$ cat src/rtl/mem_access_stage.sv
// MEM stage of the 5-stage MIPS pipeline.
// Accepts one instruction per handshake from EX and runs a req/ack data-memory
// transaction for loads and stores. Loads are lane-aligned and sign- or
// zero-extended. Results are registered into the MEM/WB outputs.
module mem_access_stage #(
    parameter int unsigned ACK_TIMEOUT = 64
) (
    input  logic        clk,
    input  logic        rst_n,
    // EX side
    input  logic        exValid,
    output logic        exReady,
    input  logic [31:0] exALUResult,
    input  logic [31:0] exStoreData,
    input  logic [31:0] exIncrPC,
    input  logic [1:0]  exMemToRegF,
    input  logic        exRegWrite,
    input  logic [4:0]  exWriteReg,
    input  logic        exMemRead,
    input  logic        exMemWrite,
    input  logic [1:0]  exMemSize,
    input  logic        exMemSigned,
    // data-memory bus
    output logic        memReq,
    output logic        memWe,
    output logic [31:0] memAddr,
    output logic [3:0]  memByteEn,
    output logic [31:0] memWData,
    input  logic        memAck,
    input  logic [31:0] memRData,
    // MEM/WB
    output logic        wbValid,
    output logic [31:0] wbALUResult,
    output logic [31:0] wbReadData,
    output logic [31:0] wbIncrPC,
    output logic [1:0]  wbMemToRegF,
    output logic [4:0]  wbWriteReg,
    output logic        wbRegWrite,
    output logic        memFault
);

    typedef enum logic {
        S_IDLE   = 1'b0,
        S_ACCESS = 1'b1
    } state_t;

    // Counter value seen in the last request cycle before the access is abandoned.
    localparam logic [15:0] TO_LAST = 16'(ACK_TIMEOUT - 1);

    state_t      r_state;
    state_t      w_state_next;

    // Latched instruction fields for the access in flight
    logic [31:0] r_alu;
    logic [31:0] r_incr_pc;
    logic [1:0]  r_m2r;
    logic        r_regwrite;
    logic [4:0]  r_wreg;
    logic [1:0]  r_size;
    logic        r_signed;
    logic [15:0] r_cnt;

    // Registered bus drive
    logic        r_mem_we;
    logic [3:0]  r_mem_be;
    logic [31:0] r_mem_wdata;

    // MEM/WB registers
    logic        r_wb_valid;
    logic [31:0] r_wb_alu;
    logic [31:0] r_wb_rdata;
    logic [31:0] r_wb_incr_pc;
    logic [1:0]  r_wb_m2r;
    logic [4:0]  r_wb_wreg;
    logic        r_wb_regwrite;
    logic        r_wb_fault;

    logic        w_accept;
    logic        w_is_mem;
    logic        w_misaligned;
    logic        w_illegal;
    logic        w_start;
    logic        w_timeout;
    logic [3:0]  w_be_next;
    logic [31:0] w_wdata_next;
    logic [7:0]  w_lane [4];
    logic [7:0]  w_byte;
    logic [15:0] w_half;
    logic [31:0] w_load_ext;

    assign w_accept  = exValid & exReady;
    assign w_is_mem  = exMemRead | exMemWrite;
    assign w_illegal = (exMemRead & exMemWrite) | (w_is_mem & w_misaligned);
    assign w_start   = w_accept & w_is_mem & ~w_illegal;
    assign w_timeout = (r_cnt == TO_LAST);

    // Size/alignment legality of the offered access (size 11 is never legal)
    always_comb begin
        w_misaligned = 1'b0;
        case (exMemSize)
            2'b00:   w_misaligned = 1'b0;
            2'b01:   w_misaligned = exALUResult[0];
            2'b10:   w_misaligned = |exALUResult[1:0];
            default: w_misaligned = 1'b1;
        endcase
    end

    // Little-endian lane enables and replicated write data for the offered access
    always_comb begin
        w_be_next    = 4'b1111;
        w_wdata_next = exStoreData;
        case (exMemSize)
            2'b00: begin
                w_be_next    = 4'b0001 << exALUResult[1:0];
                w_wdata_next = {4{exStoreData[7:0]}};
            end
            2'b01: begin
                w_be_next    = exALUResult[1] ? 4'b1100 : 4'b0011;
                w_wdata_next = {2{exStoreData[15:0]}};
            end
            default: begin
                w_be_next    = 4'b1111;
                w_wdata_next = exStoreData;
            end
        endcase
    end

    // Split the read bus into byte lanes
    for (genvar gi = 0; gi < 4; gi++) begin : g_lane
        assign w_lane[gi] = memRData[8*gi +: 8];
    end

    assign w_byte = w_lane[r_alu[1:0]];
    assign w_half = r_alu[1] ? memRData[31:16] : memRData[15:0];

    // Extend the selected lane(s) of the read data to 32 bits
    always_comb begin
        w_load_ext = memRData;
        case (r_size)
            2'b00:   w_load_ext = r_signed ? {{24{w_byte[7]}}, w_byte} : {24'd0, w_byte};
            2'b01:   w_load_ext = r_signed ? {{16{w_half[15]}}, w_half} : {16'd0, w_half};
            default: w_load_ext = memRData;
        endcase
    end

    // FSM state register
    always_ff @(posedge clk) begin
        if (!rst_n) begin
            r_state <= S_IDLE;
        end else begin
            r_state <= w_state_next;
        end
    end

    // FSM next-state: leave IDLE on a legal memory op, return on ack or timeout
    always_comb begin
        w_state_next = r_state;
        case (r_state)
            S_IDLE:   if (w_start) w_state_next = S_ACCESS;
            S_ACCESS: if (memAck || w_timeout) w_state_next = S_IDLE;
            default:  w_state_next = S_IDLE;
        endcase
    end

    // FSM outputs: handshake is held off during reset and while the bus is busy
    always_comb begin
        exReady = rst_n & (r_state == S_IDLE);
        memReq  = (r_state == S_ACCESS);
    end

    // Datapath: capture accesses, run the timeout counter, load MEM/WB
    always_ff @(posedge clk) begin
        if (!rst_n) begin
            r_alu         <= '0;
            r_incr_pc     <= '0;
            r_m2r         <= '0;
            r_regwrite    <= 1'b0;
            r_wreg        <= '0;
            r_size        <= '0;
            r_signed      <= 1'b0;
            r_cnt         <= '0;
            r_mem_we      <= 1'b0;
            r_mem_be      <= '0;
            r_mem_wdata   <= '0;
            r_wb_valid    <= 1'b0;
            r_wb_alu      <= '0;
            r_wb_rdata    <= '0;
            r_wb_incr_pc  <= '0;
            r_wb_m2r      <= '0;
            r_wb_wreg     <= '0;
            r_wb_regwrite <= 1'b0;
            r_wb_fault    <= 1'b0;
        end else begin
            // Completion flags are single-cycle pulses
            r_wb_valid    <= 1'b0;
            r_wb_regwrite <= 1'b0;
            r_wb_fault    <= 1'b0;
            case (r_state)
                S_IDLE: begin
                    if (w_start) begin
                        r_alu       <= exALUResult;
                        r_incr_pc   <= exIncrPC;
                        r_m2r       <= exMemToRegF;
                        r_regwrite  <= exRegWrite;
                        r_wreg      <= exWriteReg;
                        r_size      <= exMemSize;
                        r_signed    <= exMemSigned;
                        r_cnt       <= '0;
                        r_mem_we    <= exMemWrite;
                        r_mem_be    <= w_be_next;
                        r_mem_wdata <= w_wdata_next;
                    end else if (w_accept) begin
                        // Non-memory or illegal op completes straight away
                        r_wb_valid    <= 1'b1;
                        r_wb_alu      <= exALUResult;
                        r_wb_rdata    <= '0;
                        r_wb_incr_pc  <= exIncrPC;
                        r_wb_m2r      <= exMemToRegF;
                        r_wb_wreg     <= exWriteReg;
                        r_wb_regwrite <= exRegWrite & ~w_illegal;
                        r_wb_fault    <= w_illegal;
                    end
                end
                S_ACCESS: begin
                    if (memAck || w_timeout) begin
                        r_wb_valid    <= 1'b1;
                        r_wb_alu      <= r_alu;
                        r_wb_incr_pc  <= r_incr_pc;
                        r_wb_m2r      <= r_m2r;
                        r_wb_wreg     <= r_wreg;
                        // An ack in the final request cycle still wins over the timeout
                        r_wb_rdata    <= (memAck && !r_mem_we) ? w_load_ext : 32'd0;
                        r_wb_regwrite <= memAck & r_regwrite;
                        r_wb_fault    <= ~memAck;
                    end else begin
                        r_cnt <= r_cnt + 16'd1;
                    end
                end
                default: ;
            endcase
        end
    end

    assign memWe       = r_mem_we;
    assign memAddr     = {r_alu[31:2], 2'b00};
    assign memByteEn   = r_mem_be;
    assign memWData    = r_mem_wdata;
    assign wbValid     = r_wb_valid;
    assign wbALUResult = r_wb_alu;
    assign wbReadData  = r_wb_rdata;
    assign wbIncrPC    = r_wb_incr_pc;
    assign wbMemToRegF = r_wb_m2r;
    assign wbWriteReg  = r_wb_wreg;
    assign wbRegWrite  = r_wb_regwrite;
    assign memFault    = r_wb_fault;

endmodule

$ cat config.mk
export PLATFORM = asap7
export DESIGN_NAME = mem_access_stage
export DESIGN_NICKNAME = d
export VERILOG_FILES = /design/src/rtl/mem_access_stage.sv
export SDC_FILE = /design/constraint.sdc
export NUM_CORES = 1
export LEC_CHECK = 0
export BUFFER_PORTS_ARGS = -buffer_cell BUFx4_ASAP7_75t_R
export CORE_UTILIZATION = 25
export CORNER = TC
export CTS_CLUSTER_DIAMETER = 25
export DETAILED_ROUTE_END_ITERATION = 10
export GPL_TIMING_DRIVEN = 0
export MAX_ROUTING_LAYER = M5
export PLACE_DENSITY = 0.46
export SLEW_MARGIN = 30
export SYNTH_ARGS = -nofsm -noshare
export SYNTH_HDL_FRONTEND = slang
export SYNTH_SLANG_ARGS = --single-unit
$ cat constraint.sdc
# times in ps, capacitances in fF
create_clock -name clk -period 310 [get_ports clk]
set_input_delay 46.5 -clock clk [delete_from_list [all_inputs] [get_ports clk]]
set_output_delay 46.5 -clock clk [all_outputs]
set_load 5 [all_outputs]
==> summary.txt, run 1 <==
run status - finished clean
Cells after DPL - 1,928
largest net degree at the start of global routing - 21
Pwr Density - 9950 nW/um2
share of post-route cells with drive strength above 1 - 0.509
Area growth, synth to finish - 30.7%
# port buffers - 319
Vias - 14,300
XOR/XNOR Fraction of Synth Area - 0.000952
Clock Path Buffers - 3
Initial Utilization - 0.253
Die ar. - 781 um2
compound-cell area share of the yosys netlist - 0.309
NumNets Final - 1,903
clk sinks - 235
leakage - 237 nW
Mean Syn Cell Area - 0.123 um2
Yosys reg bits - 235
Least-Margin Pin Slew - 97.9 ps
Simple-Gate Fraction of Synth Area - 0.158
Post-DP HPWL - 4340 um
register area share after synthesis - 0.407
Antenna Nets Post-Route - 0
I/O pin total - 322
DR iter-0 viols - 283
row count - 95
Yosys cell types - 34
WL M2 - 2470 um
First-pass DRT Iterations - 4
Detailed Route WL - 5710 um
largest fanout on the critical path - 10
Routed WL per cell - 2.84 um
crit path DAT - 371 ps
post-synthesis adder-cell area fraction - 0
Gate Count Post-Synth - 1,370
hold_ws - 7.23 ps
Worst Hold Class - in2reg
CP Capture Type - register
M3 wire len - 2520 um
commonest non-fill, non-tap cell in the layout - BUFx4
H-tree Lvls - 1
ANT cells - 0
pre-CTS WS - -55.3 ps
Chip Height - 28.0 um
Tcrit/Tclk final - 0.976
commonest non-fill, non-tap cells in the layout - BUFx4 (319), OA211x2 (257), DFFHQNx1 (235)
final-report max-slew violation count - 0
RSZ-0062 raised after global routing - yes
Finished Layout Cells - 2,006
first-pass GRT wire length - 8240 um
CTS tree - built
Reg clk slew, reported paths - 16 ps
Inserted Clock Buffers - 16
Mapped Area - 168 um2
minimum clock period - 303 ps
peak supply drop - 4410 uV
M4 Routed Length - 481 um
clock latency on the worst-skew pair - 87 ps
Setup violations, final - 0
Rel. slew slack - 0.694
Avg Vias per Cell - 7.13
Routability Congestion - 0.632
max-cap violations - 0
combinational family with the most area after synthesis - compound AO/OA/AOI/OAI gates
YS warnings - 1
final hold vios - 0
die width - 28.0 um
Startpoint Class - register
# DRC - 0
Critical Path RT - 379 ps
number of global-route vias before repair - 13,200
Layout Utilization - 0.331
GRT Util Overall - 0.110
Fin Clk Skew - 8.53 ps
Worst Setup Path Type - reg2reg
Max Freq - 3300 MHz
GRT overflow - 0
setup ws final - 7.36 ps
Core Region - 665 um2
Root Driver - BUFx8
## cell usage after synthesis, drive strengths merged
library cell  instances  area share
AND5                  5      0.0035
AND2                 33       0.017
NOR3                  3      0.0029
AO21                132       0.069
AOI211                1      0.0010
NAND3                 1     0.00095
AOI21                 3      0.0021
NAND2               129       0.067
AND4                  9      0.0055
OR4                   5      0.0030
NOR2                  8      0.0045
AOI221                1      0.0012
AND3                 19      0.0099
OAI21                 3      0.0021
DFFHQN              235        0.41
OA211               257        0.18
AO32                 38       0.026
OR2                  19      0.0099
AO222                 6      0.0062
XNOR2                 1     0.00095
BUF                 156       0.072
AO33                  2      0.0017
AO22                  9      0.0071
INV                 206       0.054
TIELO                 1     0.00026
OA21                 21       0.013
AO221                 1     0.00087
OR3                  65       0.034
AOI22                 1     0.00087
## worst max-delay path, stage by stage, from the launching register on
cell and delay [ps]:
DFFHQNx1 54, BUFx6f 24, NAND3x1 19, AO21x2 36, OR2x2 25, BUFx3 26
BUFx2 44, NAND2x1 19, OA211x2 29
## metal layers
metal | track usage | part of all wire
M2 | 0.203 | 0.43
M3 | 0.159 | 0.44
M4 | 0.0283 | 0.084
M5 | 0.0231 | 0.042
M6 | - | 0
M7 | - | 0
## flip-flops by register name, indices dropped and copies added (netlist names), 2 cells and up
name,count
r_wreg,5
wbALUResult,32
r_incr_pc,32
wbIncrPC,32
wbWriteReg,5
r_size,2
memWData,32
wbReadData,32
wbMemToRegF,2
r_m2r,2
r_alu,32
memByteEn,4
r_cnt,16
## layout make-up
type | count | area [um2]
timing repair buffer | 371 | 36.8
sequential | 235 | 68.5
multi-input combinational | 772 | 79.1
tie | 2 | 0.0875
fill | 3241 | 445
clock buffer | 27 | 6.55
tap | 238 | 6.94
inverter | 206 | 9.04
clock inverter | 1 | 0.0729
buffer | 154 | 13.0
## worst paths after layout
kind                                startpoint             end  slack (ps)  cells after the start
worst max-delay path                    memReq        r_m2r[0]           7                      8
worst min-delay path              memRData[16]  wbReadData[16]           7                      3
worst max register to register          memReq        r_m2r[0]           7                      8
worst min register to register  wbReadData[28]  wbReadData[28]          67                      2
## power by group
group          total, mW  leakage, nW  internal, mW  switching (mW)
Sequential         0.974         51.9         0.958          0.0160
Clock              0.780         10.1         0.438           0.342
Combinational      0.435          175         0.215           0.220
## stage by stage
stage / power [mW] / cell area [um2] / TNS [ps]
2_1_floorplan: 1.26 / 168 / 0
3_3_place_gp: 1.42 / 208 / -5551
3_5_place_dp: 1.42 / 208 / -5526
4_1_cts: 2.20 / 218 / -1.90
5_1_grt: 2.25 / 220 / -5.15
6_report: 2.19 / 220 / 0
## cell families after synthesis
group                  Yosys count
other                            1
AO/OA/AOI/OAI                  475
buffers and inverters          362
AND/OR/NAND/NOR                296
XOR/XNOR                         1
flip-flops                     235
## repair_timing
item | in CTS | in global routing
gates resized for setup | 14 | 34
hold endpoints to repair | 39 | 0
hold buffers | 39 | 0
setup endpoints to repair | 160 | 150
pin swaps | 3 | 2
setup buffers | 6 | 7
cloned | 0 | 0
Note: power is estimated with default switching activity, not from simulation.
==> run 2, diff against run 1 <==
--- a/config.mk
+++ b/config.mk
@@ -13,6 +13,7 @@
 export GPL_TIMING_DRIVEN = 0
 export MAX_ROUTING_LAYER = M5
 export PLACE_DENSITY = 0.46
+export REMOVE_ABC_BUFFERS = 1
 export SLEW_MARGIN = 30
 export SYNTH_ARGS = -nofsm -noshare
 export SYNTH_HDL_FRONTEND = slang
==> run 2 against run 1 <==
Net effect: the run now ends with negative setup slack unresolved; sequential power is essentially flat; first-iteration DRC count grew 0.71%; global-route usage shrank 0.56 points; maximum frequency shrank 6.5%; worst hold slack lost 1.4 ps; critical endpoint is now wbIncrPC[19]; critical path depth grew 1; cell area grew 2.5%; total power shrank 0.16%.
==> summary.txt, run 2 (synthesis results as in run 1) <==
die width - 28.0 um (unchanged)
clock latency on the worst-skew pair - 90 ps (was 87 ps)
Worst Hold Class - in2reg (unchanged)
Rel. slew slack - 0.528 (was 0.694)
hold depth - 3 (unchanged)
GRT Util Overall - 0.104 (was 0.110)
Worst Setup Path Type - reg2reg (unchanged)
M3 wire len - 2510 um (was 2520 um)
Post-DP HPWL - 3600 um (was 4340 um)
GRT overflow - 0 (unchanged)
Routability Congestion - 0.578 (was 0.632)
clk sinks - 235 (unchanged)
CP Capture Type - register (unchanged)
commonest non-fill, non-tap cell in the layout - BUFx4 (unchanged)
Detailed Route WL - 5460 um (was 5710 um)
Cells after DPL - 1,819 (was 1,928)
First-pass DRT Iterations - 4 (unchanged)
Pwr Density - 9690 nW/um2 (was 9950 nW/um2)
I/O pin total - 322 (unchanged)
Design Area, Final - 226 um2 (was 220 um2)
largest net degree at the start of global routing - 97 (was 21)
crit path DAT - 395 ps (was 371 ps)
pre-CTS WS - -176 ps (was -55.3 ps)
M4 Routed Length - 462 um (was 481 um)
share of post-route cells with drive strength above 1 - 0.499 (was 0.509)
Startpoint Class - register (unchanged)
peak supply drop - 4560 uV (was 4410 uV)
internal reg-to-reg setup slack - -14 ps (was 7 ps)
number of global-route vias before repair - 12,800 (was 13,200)
Tot Pwr - 2.19 mW (about the same)
final-report max-slew violation count - 0 (unchanged)
ANT cells - 0 (unchanged)
NumNets Final - 1,851 (was 1,903)
final hold vios - 0 (unchanged)
Root Driver - BUFx8 (unchanged)
Max Used Layer - M5 (unchanged)
Initial Utilization - 0.253 (unchanged)
row count - 95 (unchanged)
commonest non-fill, non-tap cells in the layout - BUFx4 (319), OA211x2 (257), DFFHQNx1 (232) (was BUFx4 (319), OA211x2 (257), DFFHQNx1 (235))
Area growth, synth to finish - 33.9% (was 30.7%)
DR iter-0 viols - 285 (was 283)
Chip Height - 28.0 um (unchanged)
Tcrit/Tclk final - 1.04 (was 0.976)
RSZ-0062 raised after global routing - yes (unchanged)
Placed Area - 206 um2 (was 208 um2)
Avg Vias per Cell - 7.20 (was 7.13)
WL M2 - 2250 um (was 2470 um)
largest fanout on the critical path - 12 (was 10)
Critical Path RT - 381 ps (was 379 ps)
Reg clk slew, reported paths - 16 ps (about the same)
Routed WL per cell - 2.80 um (was 2.84 um)
leakage - 257 nW (was 237 nW)
Antenna Nets Post-Route - 0 (unchanged)
run status - finished, violations left (was finished clean)
CTS tree - built (unchanged)
max-cap violations - 0 (unchanged)
TNS Setup - -297 ps (was 0 ps)
# DRC - 0 (unchanged)
Fin Clk Skew - 10.3 ps (was 8.53 ps)
Finished Layout Cells - 1,952 (was 2,006)
Setup violations, final - 34 (was 0)
setup ws final - -13.7 ps (was 7.36 ps)
Vias - 14,100 (was 14,300)
failing checks - negative setup slack
minimum clock period - 324 ps (was 303 ps)
worst r2r path cells - 9 (was 8)
Inserted Clock Buffers - 16 (unchanged)
Least-Margin Pin Slew - 151 ps (was 97.9 ps)
Core Region - 665 um2 (unchanged)
# port buffers - 319 (unchanged)
Fill cells - 3,136 (was 3,241)
Max Freq - 3090 MHz (was 3300 MHz)
H-tree Lvls - 1 (unchanged)
first-pass GRT wire length - 7920 um (was 8240 um)
Clock Path Buffers - 3 (unchanged)
Die ar. - 781 um2 (unchanged)
## run 2: cell types whose count changed in the layout (fill, tap and decap cells not counted), sizes merged
cell	before	now
OR2	19	21
AND3	19	20
BUF	552	493
INV	207	209
## run 2: power breakdown
part           switching [mW]  internal (mW)
logic                   0.222          0.243
clock network           0.346          0.399
registers              0.0179          0.958
total                   0.586           1.60
## run 2: path summary, 6_finish.rpt
check                                    start        endpoint
worst min-delay path              memRData[21]  wbReadData[21]
worst max register to register          memReq    wbIncrPC[19]
worst min register to register  wbReadData[18]  wbReadData[18]
worst max-delay path                    memReq    wbIncrPC[19]
## run 2: cell type report
class / count / area (um2) / share of cell area
clock inverters: 2 / 0.175 / 0.000776
multi-input cells: 775 / 80.2 / 0.356
repair buffers: 469 / 54.4 / 0.241
clock buffers: 24 / 5.96 / 0.0264
inverters: 206 / 9.17 / 0.0407
tie cells: 2 / 0.0875 / 0.000388
flip-flops and latches: 235 / 68.6 / 0.304
repair inverters: 1 / 0.0875 / 0.000388
well taps: 238 / 6.94 / 0.0308
## run 2: per-layer routing
layer  vias up  GRT usage
M7           -          -
M3         787      0.155
M1        5404          -
M5           0     0.0227
M4         198     0.0283
M2        7674      0.185
M6           0          -
## run 2: repair_timing
action,CTS,global route
hold buffers,40,2
hold endpoints to repair,44,2
resized for setup,66,27
pin swaps,26,23
gates cloned,17,5
setup buffers,39,16
setup endpoints to repair,213,163
## run 2: metrics by stage
stage          hold WS (ps)  utilization
3_5_place_dp           67.1        0.309
3_3_place_gp           66.8        0.295
4_1_cts               0.495        0.335
5_1_grt               0.466        0.339
2_1_floorplan          49.6            -
6_report               5.87        0.339
## run 2: critical path, stage by stage (launching register included)
cell,delay (ps)
DFFHQNx2,85
BUFx3,33
OR2x2,26
AOI21x1,18
BUFx6f,25
BUFx12f,21
BUFx12f,20
BUFx6f,23
OA211x2,29
AO21x1,17
==> run 3, diff against run 2 <==
--- a/config.mk
+++ b/config.mk
@@ -11,7 +11,6 @@
 export CTS_CLUSTER_DIAMETER = 25
 export DETAILED_ROUTE_END_ITERATION = 10
 export GPL_TIMING_DRIVEN = 0
-export MAX_ROUTING_LAYER = M5
 export PLACE_DENSITY = 0.46
 export REMOVE_ABC_BUFFERS = 1
 export SLEW_MARGIN = 30
==> run 3 against run 2 <==
Net effect: the flow still finishes with violations (negative setup slack); critical path depth unchanged; combinational power about the same; cell area about the same; clock power about the same; sequential share of layout area about the same; sequential cell count unchanged; cell count increased by 0.10%; die area unchanged; largest power group unchanged.
==> summary.txt, run 3 (synthesis results as in run 1) <==
Buf+Inv Stages, Crit Path - 4 (was 5)
GRT overflow - 0 (unchanged)
DR iter-0 viols - 340 (was 285)
crit path DAT - 401 ps (was 395 ps)
grt M4 use - 0.0307 (was 0.0283)
RSZ-0062 raised after global routing - yes (unchanged)
Fill cells - 3,141 (was 3,136)
R2R Path End - wbIncrPC[19] (unchanged)
largest fanout on the critical path - 8 (was 12)
Avg Vias per Cell - 7.24 (was 7.20)
M4 Routed Length - 516 um (was 462 um)
Least-Margin Pin Slew - 161 ps (was 151 ps)
Crit path largest cell delay - 85 ps (about the same)
Max Freq - 3100 MHz (was 3090 MHz)
H-tree Lvls - 1 (unchanged)
crit-path cells - NAND3x2 -> AOI211x1 -> AO21x2 -> BUFx12f -> BUFx12f -> BUFx12f -> BUFx12f -> OA211x2 -> AO21x1 (was BUFx3 -> OR2x2 -> AOI21x1 -> BUFx6f -> BUFx12f -> BUFx12f -> BUFx6f -> OA211x2 -> AO21x1)
Worst Hold Class - in2reg (unchanged)
Worst path depth - 9 (unchanged)
Pwr Density - 9690 nW/um2 (about the same)
largest net degree at the start of global routing - 97 (unchanged)
commonest non-fill, non-tap cell in the layout - BUFx4 (unchanged)
die width - 28.0 um (unchanged)
Detailed Route WL - 5480 um (was 5460 um)
Clock Path Buffers - 3 (unchanged)
Worst Setup Path Type - reg2reg (unchanged)
crit path from - memReq (unchanged)
Setup crit end - wbIncrPC[19] (unchanged)
M3 wire len - 2530 um (was 2510 um)
CP Capture Type - register (unchanged)
First-pass DRT Iterations - 4 (unchanged)
critical path's top delay family - compound AO/OA/AOI/OAI gates (was buffers and inverters)
# DRC - 0 (unchanged)
# port buffers - 319 (unchanged)
Chip Height - 28.0 um (unchanged)
Reg clk slew, reported paths - 16 ps (about the same)
Design Area, Final - 226 um2 (about the same)
Startpoint Class - register (unchanged)
clock latency on the worst-skew pair - 89 ps (was 90 ps)
share of post-route cells with drive strength above 1 - 0.500 (was 0.499)
WL M2 - 2200 um (was 2250 um)
Routed WL per cell - 2.80 um (about the same)
setup ws final - -12.8 ps (was -13.7 ps)
max-cap violations - 0 (unchanged)
hold_ws - 6.18 ps (was 5.87 ps)
first-pass GRT wire length - 7910 um (was 7920 um)
Tcrit/Tclk final - 1.04 (about the same)
Core Region - 665 um2 (unchanged)
TNS Setup - -274 ps (was -297 ps)
NumNets Final - 1,853 (was 1,851)
Root Driver - BUFx8 (unchanged)
I/O pin total - 322 (unchanged)
Area growth, synth to finish - 34.1% (was 33.9%)
Routability Congestion - 0.533 (was 0.578)
Post-DP HPWL - 3600 um (unchanged)
Placed Area - 206 um2 (unchanged)
internal reg-to-reg setup slack - -13 ps (was -14 ps)
row count - 95 (unchanged)
Initial Utilization - 0.253 (unchanged)
Antenna Nets Post-Route - 0 (unchanged)
Rel. slew slack - 0.497 (was 0.528)
clk sinks - 235 (unchanged)
run status - finished, violations left (unchanged)
final-report max-slew violation count - 0 (unchanged)
Reg-to-Reg Start - memReq (unchanged)
CTS tree - built (unchanged)
Setup violations, final - 31 (was 34)
most used routing layer - M2 (unchanged)
GRT Util Overall - 0.0800 (was 0.104)
Die ar. - 781 um2 (unchanged)
Fin Clk Skew - 10.3 ps (about the same)
failing checks - negative setup slack (unchanged)
ANT cells - 0 (unchanged)
Vias - 14,200 (was 14,100)
final hold vios - 0 (unchanged)
peak supply drop - 4550 uV (was 4560 uV)
multi-input logic area - 80.2 um2 (unchanged)
number of global-route vias before repair - 12,800 (about the same)
leakage - 257 nW (about the same)
worst r2r path cells - 9 (unchanged)
register area - 68.6 um2 (unchanged)
Critical Path RT - 388 ps (was 381 ps)
GR Layer Usage M3 - 0.155 (about the same)
commonest non-fill, non-tap cells in the layout - BUFx4 (320), OA211x2 (257), DFFHQNx1 (232) (was BUFx4 (319), OA211x2 (257), DFFHQNx1 (232))
Inserted Clock Buffers - 16 (unchanged)
Top cell by count, worst path - BUFx12f
slowest CP cell - DFFHQNx2 (unchanged)
grt M2 use - 0.183 (was 0.185)
minimum clock period - 323 ps (was 324 ps)
==> run 3: how the worst min path moves through the flow <==
stage | from | end | cells after the start
floorplan | rst_n | memFault | 1
global placement | wbReadData[22] | wbReadData[22] | 2
detailed placement | wbReadData[27] | wbReadData[27] | 2
CTS | memRData[21] | wbReadData[21] | 3
global route | memRData[23] | wbReadData[23] | 3
finish | memRData[23] | wbReadData[23] | 3
==> run 3: worst reg2reg max path: stages, from the launching register on <==
cell and delay [ps]:
DFFHQNx2 85, NAND3x2 28, AOI211x1 20, AO21x2 36, BUFx12f 21, BUFx12f 18, BUFx12f 19, BUFx12f 30
OA211x2 33, AO21x1 24
==> run 3: per-layer routing <==
metal / vias up / part of all wire
M7: - / 0
M6: 0 / 0
M5: 4 / 0.042
M4: 202 / 0.094
M3: 826 / 0.46
M2: 7715 / 0.40
M1: 5408 / -
==> run 3: cell type report <==
cell class / instances / area share
Clock buffer: 24 / 0.0264
Clock inverter: 2 / 0.000775
Inverter: 206 / 0.0406
Multi-Input combinational cell: 775 / 0.355
Sequential cell: 235 / 0.304
Tap cell: 238 / 0.0307
Tie cell: 2 / 0.000387
Timing Repair Buffer: 471 / 0.242
Timing Repair inverter: 1 / 0.000387
==> run 3: power breakdown <==
| group | internal, mW | switching [mW] | leakage [nW] |
|---|---|---|---|
| logic | 0.243 | 0.222 | 196 |
| clock network | 0.399 | 0.346 | 9.31 |
| registers | 0.957 | 0.0179 | 52.1 |
==> run 3: timing repair <==
action	4_1_cts	5_1_grt
hold buffers	40	2
gates resized for setup	66	27
hold endpoints to repair	44	2
gates cloned	17	6
endpoints found under the setup margin	213	164
setup buffers	39	17
pin swaps	25	20
==> run 3: through the flow <==
stage / total power [mW] / worst slack, ps / util / instances
floorplan: 1.24 / -624 / - / 1215
global placement: 1.41 / -1353 / 0.295 / 1772
detailed placement: 1.42 / -176 / 0.309 / 1819
CTS: 2.19 / -16.7 / 0.335 / 1936
global route: 2.25 / -20.1 / 0.340 / 1954
finish: 2.19 / -12.8 / 0.340 / 1954
